`config.mk`:
```
export PLATFORM = ihp-sg13g2
export DESIGN_NAME = sparse_window_sequencer
export DESIGN_NICKNAME = d
export VERILOG_FILES = /design/src/rtl/sparse_window_sequencer.sv
export SDC_FILE = /design/constraint.sdc
export NUM_CORES = 1
export LEC_CHECK = 0
export ABC_AREA = 1
export ABC_CLOCK_PERIOD_IN_PS = 6140
export BUFFER_PORTS_ARGS = -buffer_cell sg13g2_buf_2
export CAP_MARGIN = 10
export CELL_PAD_IN_SITES_DETAIL_PLACEMENT = 1
export CELL_PAD_IN_SITES_GLOBAL_PLACEMENT = 1
export CORE_UTILIZATION = 44
export CTS_CLUSTER_SIZE = 5
export DETAILED_ROUTE_END_ITERATION = 6
export PLACE_DENSITY = 0.95
export SLEW_MARGIN = 20
export SYNTH_ARGS = -nofsm -noshare
export SYNTH_HDL_FRONTEND = slang
export SYNTH_SLANG_ARGS = --single-unit
```
`constraint.sdc`:
```
create_clock -name clock -period 6.14 [get_ports clock]
set_clock_uncertainty 0.15 [all_clocks]
set_input_delay 1.228 -clock clock [delete_from_list [all_inputs] [get_ports clock]]
set_output_delay 1.228 -clock clock [all_outputs]
set_load 0.01 [all_outputs]
```
`src/rtl/sparse_window_sequencer.sv`:
```
// rtl/sparse_window_sequencer.sv - Sequences compressed transfer blocks of one sparse window to the buffer-update stage
module sparse_window_sequencer #(
    parameter int TRANSFER_SIZE           = 4,
    parameter int CLUSTER_BITWIDTH        = 8,
    parameter int COMPRESSION_WINDOW_SIZE = 32
) (
    input  logic                                                   clock,
    input  logic                                                   resetn,
    input  logic                                                   i_mask_valid,
    output logic                                                   o_mask_ready,
    input  logic [COMPRESSION_WINDOW_SIZE-1:0]                     i_mask,
    input  logic                                                   i_block_valid,
    output logic                                                   o_block_ready,
    input  logic [TRANSFER_SIZE*CLUSTER_BITWIDTH-1:0]              i_block,
    output logic                                                   o_out_valid,
    input  logic                                                   i_out_ready,
    output logic [TRANSFER_SIZE*CLUSTER_BITWIDTH-1:0]              o_out_block,
    output logic [$clog2(COMPRESSION_WINDOW_SIZE/TRANSFER_SIZE)-1:0] o_out_index,
    output logic [$clog2(TRANSFER_SIZE):0]                         o_out_count,
    output logic                                                   o_out_last,
    output logic                                                   o_window_done
);

    localparam int INDEX_W = $clog2(COMPRESSION_WINDOW_SIZE / TRANSFER_SIZE);
    localparam int COUNT_W = $clog2(TRANSFER_SIZE) + 1;
    localparam int POP_W   = $clog2(COMPRESSION_WINDOW_SIZE + 1);
    localparam int NB_W    = $clog2((COMPRESSION_WINDOW_SIZE + TRANSFER_SIZE - 1) / TRANSFER_SIZE + 1);

    typedef enum logic [1:0] {
        IDLE   = 2'd0,
        STREAM = 2'd1,
        FLUSH  = 2'd2,
        DONE   = 2'd3
    } stateType;

    stateType           state;
    logic [NB_W-1:0]    counter;
    logic [NB_W-1:0]    numBlocks;
    logic [COUNT_W-1:0] rem;

    logic [POP_W-1:0]   popCount;
    logic [NB_W-1:0]    maskBlocks;
    logic [COUNT_W-1:0] maskRem;

    logic maskHs;
    logic blockHs;
    logic outHs;
    logic isLast;

    // Block acceptance is combinational on downstream ready so a full pipeline moves one block per cycle
    assign o_block_ready = (state == STREAM) && (!o_out_valid || i_out_ready);
    assign maskHs        = i_mask_valid && o_mask_ready;
    assign blockHs       = i_block_valid && o_block_ready;
    assign outHs         = o_out_valid && i_out_ready;
    assign isLast        = (counter == numBlocks - NB_W'(1));

    // Window geometry from the incoming bitmask: non-zero cluster count, block count, tail size
    always_comb begin
        popCount = '0;
        for (int i = 0; i < COMPRESSION_WINDOW_SIZE; i++) begin
            popCount = popCount + POP_W'(i_mask[i]);
        end
        maskBlocks = NB_W'((32'(popCount) + TRANSFER_SIZE - 1) / TRANSFER_SIZE);
        maskRem    = COUNT_W'(32'(popCount) % TRANSFER_SIZE);
    end

    // Window FSM plus output register; all outputs except o_block_ready are registered
    always_ff @(posedge clock or negedge resetn) begin
        if (!resetn) begin
            state         <= IDLE;
            counter       <= '0;
            numBlocks     <= '0;
            rem           <= '0;
            o_mask_ready  <= 1'b0;
            o_out_valid   <= 1'b0;
            o_out_block   <= '0;
            o_out_index   <= '0;
            o_out_count   <= '0;
            o_out_last    <= 1'b0;
            o_window_done <= 1'b0;
        end else begin
            o_window_done <= 1'b0;

            // A new block replaces the register even when the old one leaves in the same cycle
            if (blockHs) begin
                o_out_valid <= 1'b1;
                o_out_block <= i_block;
                o_out_index <= INDEX_W'(counter);
                o_out_last  <= isLast;
                o_out_count <= (isLast && rem != '0) ? rem : COUNT_W'(TRANSFER_SIZE);
            end else if (outHs) begin
                o_out_valid <= 1'b0;
            end

            case (state)
                IDLE: begin
                    o_mask_ready <= 1'b1;
                    if (maskHs) begin
                        o_mask_ready <= 1'b0;
                        numBlocks    <= maskBlocks;
                        rem          <= maskRem;
                        counter      <= '0;
                        if (maskBlocks != '0) begin
                            state <= STREAM;
                        end else begin
                            state         <= DONE;
                            o_window_done <= 1'b1;
                        end
                    end
                end
                STREAM: begin
                    if (blockHs) begin
                        counter <= counter + NB_W'(1);
                        if (isLast) begin
                            state <= FLUSH;
                        end
                    end
                end
                FLUSH: begin
                    if (outHs && o_out_last) begin
                        state         <= DONE;
                        o_window_done <= 1'b1;
                    end
                end
                DONE: begin
                    state        <= IDLE;
                    o_mask_ready <= 1'b1;
                end
                default: state <= IDLE;
            endcase
        end
    end

endmodule

```
==> results.ini, run 1 <==
[status]
outcome = complete, no violations

[clock_tree]
cts.sinks = 54
cts_tree = built
clkTransAtPathRegs_ns = 0.05
clkLatencyLatePin_ns = 0.24
cts_hold_buf = 0
cts.htree.levels = 3
cts_root_buf = buf_4
post-cts-setup-buffers = 0
cts_resized = 0
numCtsBuffers = 9
cts_buffer_depth = 2

[grt]
busiest_layer = Metal2
antenna_found_initial = 0
grt_start_max_net_pins = 9
globalRoutemetal2Util_pct = 22.4
grt_util_metal4_pct = 0.0388
grt_pass1_vias = 3230
overflow = 0
metal3_usage_pct = 10.3
grt.total_usage_pct = 7.82
grt_pass1_wl_mm = 21.5

[power_and_ir_drop]
comb_power_share_pct = 47.5
ir_worst_vdd_uv = 2710
power_mw = 1.73
power_switching_share_pct = 34.6
power_switching_mw = 0.599
leakage_nw = 376
seq_power_share_pct = 45.1
power.internal_mw = 1.13
p_clk_share_pct = 7.4
cellPowerDensity_mw_per_mm2 = 234

[logic_synthesis]
syn_inst = 428
syn-cell-area_mm2 = 0.00621
synth.distinct_cells = 25
synthesis.area_per_instance_um2 = 14.5
yosysWarnings = 1
synth_seq_cells = 54
synthesis.nets = 497
synthFlopType = dfrbpq_1
ys_seq_area_share_pct = 42.6

[route]
vias = 3154
viasPerCell = 5.65
drcViolationCount = 0
ant_nets = 0
drtIter0Drc = 139
routed_wl_mm = 13.8
drtPass1Iterations = 4
routedWlPerCell_um = 24.7

[setup_path]
r2r_setup_slack_ns = 4.26
critPathKind = primary input to register
cp_data_arrival_time_ns = 3.72
critPathMaxFanout = 3
critPathSlowestCell = xnor2_1
cp-end-kind = register
required_ns = 6.11
cp_slowest_stage_delay_ns = 0.20
cpMostUsedCell = nand2_1
start_kind = primary input

[placement]
port_buffers = 111
hpwl_mm = 11.8
routabilityCongestion = 0.494

[die]
die_w_um = 154
start_util_pct = 44.8
die_h_um = 154
die_area_mm2 = 0.0236
num_rows = 31
core_area_mm2 = 0.0138
nWellTaps = 0
ios = 112

[timing]
rsz0062_at_grt = false
drv_fanout = 0
tns_ns = 0
period_needed_ns = 3.75
max_freq_mhz = 266
slew_viol_final = 0
slew_headroom_pct = 90.8
tightest_slew_ns = 0.231
setup_violations = 0
min_period_over_period_pct = 61.1
hold_ws_ns = 0.145
hold_viol_final = 0

[finish]
drive_above_1_share_pct = 25.8
area_growth_pct = 19.4
antenna_cells = 0
seqCellArea_mm2 = 0.00265
nNetsFinal = 627
n_fill_cell = 1012
multi_input_area_mm2 = 0.00320

[flow_run]
maxCapViolCount = 0

[min_path]
hp-class = register to register

## path summary, 6_finish.rpt
check | depth (start not counted) | from | endpoint
hold reg to reg | 2 | o_out_index[2] | o_out_index[2]
setup reg to reg | 11 | state[0] | counter[3]
max in group asynchronous | 5 | resetn | o_out_index[2]
min in group asynchronous | 1 | resetn | o_out_block[15]
setup / recovery | 25 | i_mask[17] | state[1]
hold / removal | 2 | o_out_index[2] | o_out_index[2]
## cell usage in the layout (no fill, tap or decap), types with 4 or more instances in the layout
cell type / synthesis / routed
a21oi_2: 7 / 7
nand2_1: 88 / 88
nand2b_1: 6 / 6
nor3_1: 6 / 6
a21o_1: 4 / 4
xnor2_1: 31 / 31
xor2_1: 7 / 7
nor2b_1: 4 / 4
buf_2: 0 / 111
nor2_1: 29 / 29
a21oi_1: 26 / 26
and2_1: 4 / 4
mux2_1: 33 / 33
buf_1: 6 / 14
nand2_2: 12 / 12
nand3_1: 38 / 38
o21ai_1: 7 / 7
dfrbpq_1: 54 / 54
buf_4: 0 / 9
inv_1: 55 / 57
## flip-flops by register name (all words and copies together) (netlist names)
signal         flops
o_mask_ready       1
o_out_index        3
o_out_last         1
counter            4
rem                2
o_out_block       32
state              2
o_out_count        3
o_window_done      1
numBlocks          4
o_out_valid        1
## synthesized netlist by cell type (6+ instances only)
cell / instances / area (um2)
nand2_1: 88 / 639
inv_1: 55 / 299
dfrbpq_1: 54 / 2650
nand3_1: 38 / 345
mux2_1: 33 / 599
xnor2_1: 31 / 450
nor2_1: 29 / 210
a21oi_1: 26 / 236
nand2_2: 12 / 131
a21oi_2: 7 / 102
o21ai_1: 7 / 63.5
xor2_1: 7 / 102
buf_1: 6 / 43.5
nand2b_1: 6 / 54.4
nor3_1: 6 / 54.4
## area by class of cell
class                   instances  share of cell area, %
clock buffers                   9                   1.76
clock inverters                 2                  0.147
inverters                      58                   4.33
multi-input cells             310                   43.1
flip-flops and latches         54                   35.7
repair buffers                125                   15.0
## logic make-up after synthesis
| family | share of synthesized area, % |
|---|---|
| muxes | 9.65 |
| xor gates and xnor gates | 8.89 |
| AOI/OAI and AO/OA | 7.46 |
| buffers and inverters | 5.88 |
| and+or+nand+nor | 25.5 |
| DFF | 42.6 |
## power by group through the flow
stage	Clock (mW)	Sequential, mW	Combinational, mW
2_1_floorplan	0	0.796	0.536
3_3_place_gp	0	0.772	0.772
3_5_place_dp	0	0.787	0.822
4_1_cts	0.130	0.782	0.831
5_1_grt	0.141	0.795	0.911
6_report	0.128	0.782	0.822
## stage by stage
stage          instances  util (%)  setup slack [ns]  instance area [um2]
2_1_floorplan        428         -              2.64                 6210
5_1_grt              558      53.6              2.08                 7410
3_5_place_dp         547      52.5              2.14                 7270
6_report             558      53.6              2.39                 7410
4_1_cts              558      53.6              2.38                 7410
3_3_place_gp         547      52.5              2.35                 7270
## worst max-delay path, delay by kind of cell
kind / cells / cell delay [ns]
AO/OA/AOI/OAI: 2 / 0.14
XOR/XNOR: 7 / 1.15
buffers and inverters: 3 / 0.16
AND/OR/NAND/NOR: 13 / 1.06
## layer usage
layer	up-vias	wire length, um
Metal1	1668	-
Metal2	1432	8310
Metal3	54	5190
Metal4	0	249
Metal5	-	0
No activity file was read; power rests on OpenSTA's default activity.
==> run 2, diff against run 1 <==
ABC_CLOCK_PERIOD_IN_PS = 3900   (was 6140)
CORE_UTILIZATION = 41   (was 44)
PLACE_DENSITY = 0.92   (was 0.95)
clock period = 3.9 ns   (was 6.14 ns; I/O delays follow)
==> results.ini, run 2 (synthesis gave the netlist of run 1 again) <==
[status]
outcome = complete, no violations

[finish]
fin_cells = 558
final_cell_mix = 111 x buf_2, 88 x nand2_1, 57 x inv_1
largest_register_ffs = 32
nNetsFinal = 627
utilization_pct = 50.1
area_growth_pct = 19.4
antenna_cells = 0
final_common_cell = buf_2
n_fill_cell = 1083
largestRegisters = o_out_block x32, counter x4, numBlocks x4
drive_above_1_share_pct = 25.8
stdcell_area_mm2 = 0.00741
top_register = o_out_block

[clock_tree]
numCtsBuffers = 9
clkLatencyLatePin_ns = 0.23
clkTransAtPathRegs_ns = 0.05
cts_hold_buf = 0
cts.htree.levels = 3
cts.sinks = 54
post-cts-setup-buffers = 0
cts_tree = built
cts_root_buf = buf_4
cts_buffer_depth = 2
cts_resized = 0

[grt]
grt_start_max_net_pins = 9
grt.total_usage_pct = 7.26
antenna_found_initial = 0
grt_pass1_vias = 3280
grt_pass1_wl_mm = 21.2
overflow = 0

[flow_run]
maxCapViolCount = 0

[power_and_ir_drop]
seq_power_share_pct = 45.3
cellPowerDensity_mw_per_mm2 = 366
comb_power_share_pct = 47.4
ir_worst_vdd_uv = 5170
power.internal_mw = 1.78
p_clk_share_pct = 7.4
power_mw = 2.71
leakage_nw = 443
power_switching_share_pct = 34.3
power_switching_mw = 0.930

[timing]
period_needed_ns = 3.32
slew_viol_final = 0
max_freq_mhz = 301
slew_headroom_pct = 88.0
tightest_slew_ns = 0.302
setup_violations = 0
final.setup.worst_slack_ns = 0.575
drv_fanout = 0
hold_ws_ns = 0.148
hold_viol_final = 0
tns_ns = 0
min_period_over_period_pct = 85.2
rsz0062_at_grt = false

[setup_path]
reg2reg_depth = 11
r2r_end = counter[3]
critPathKind = primary input to register
path_cells = buf_2 -> inv_2 -> nand2_2 -> nand3_1 -> nand3_1 -> a21oi_2 -> xnor2_1 -> xnor2_1 -> nand2_2 -> a21oi_2 -> xnor2_1 -> xnor2_1 -> xnor2_1 -> xnor2_1 -> xnor2_1 -> nand2_2 -> nand2_2 -> nand3_1 -> nand2_2 -> nand3_1 -> nand2_1 -> nand2_1 -> nand2_1
r2r_start = state[0]
critPathMaxFanout = 4
r2r_setup_slack_ns = 2.08
cpMostUsedCell = xnor2_1
cp_data_arrival_time_ns = 3.28
cp_slowest_stage_delay_ns = 0.20
critPathSlowestCell = xnor2_1
critical-path-top-delay-family = XOR/XNOR gates
required_ns = 3.86
path_buf_inv = 2
cp-end-kind = register
start_kind = primary input

[placement]
routabilityCongestion = 0.499
hpwl_mm = 11.2
port_buffers = 111
place_area_mm2 = 0.00727
place_inst = 547
dp_slack_ns = 0.347

[min_path]
hp-class = register to register
hp-start = o_out_index[0]
whs_endpoint = o_out_index[0]
whs_path_depth = 2

[die]
die_h_um = 158
die_area_mm2 = 0.0250
start_util_pct = 41.9
core_area_mm2 = 0.0148
ios = 112
num_rows = 32
die_w_um = 158
nWellTaps = 0

[route]
vias = 3066
routedWlPerCell_um = 24.4
drtPass1Iterations = 4
drcViolationCount = 0
routed_wl_mm = 13.6
ant_nets = 0
viasPerCell = 5.49
drtIter0Drc = 125

==> run 2: cell counts in the layout (fill, tap and decap cells not counted) <==
Identical to the previous run, type by type.
==> run 2: area by class of cell <==
class / instances / area (um2) / share of cell area, %
Multi-Input combinational cell: 310 / 3200 / 43.1
Sequential cell: 54 / 2650 / 35.7
Timing Repair Buffer: 125 / 1110 / 15.0
Inverter: 58 / 321 / 4.33
Clock buffer: 9 / 131 / 1.76
Clock inverter: 2 / 10.9 / 0.147
==> run 2: worst register-to-register path: cells and delay by family, from the launching register on <==
kind | cells | stage delay, ns
flops | 1 | 0.22
compound gates | 2 | 0.27
buf+inv | 2 | 0.15
simple gates | 7 | 0.91
==> run 2: how the worst max path moves through the flow <==
stage | start | to | slack, ns | depth (start not counted)
4_1_cts | i_mask[17] | state[1] | 0.58 | 25
6_report | i_mask[1] | state[1] | 0.58 | 23
2_1_floorplan | i_mask[17] | state[1] | 0.85 | 23
5_1_grt | i_mask[1] | state[1] | 0.29 | 23
3_5_place_dp | i_mask[17] | state[1] | 0.35 | 25
3_3_place_gp | i_mask[17] | state[1] | 0.54 | 24
==> run 2: per-layer routing <==
metal   track usage (%)  wire (um)  part of all wire, %  vias to the layer above
Metal5                0          0                    0                        -
Metal1                -          -                    -                     1671
Metal3             10.4       5360                   39                       17
Metal2             19.7       8110                   60                     1378
Metal4           0.0367        115                 0.85                        0
==> run 2: power by group through the flow <==
stage          Sequential, mW  Combinational [mW]  Clock, mW
3_5_place_dp             1.23                1.28          0
2_1_floorplan            1.25               0.845          0
3_3_place_gp             1.22                1.22          0
5_1_grt                  1.25                1.43      0.222
4_1_cts                  1.23                1.30      0.204
6_report                 1.23                1.28      0.199
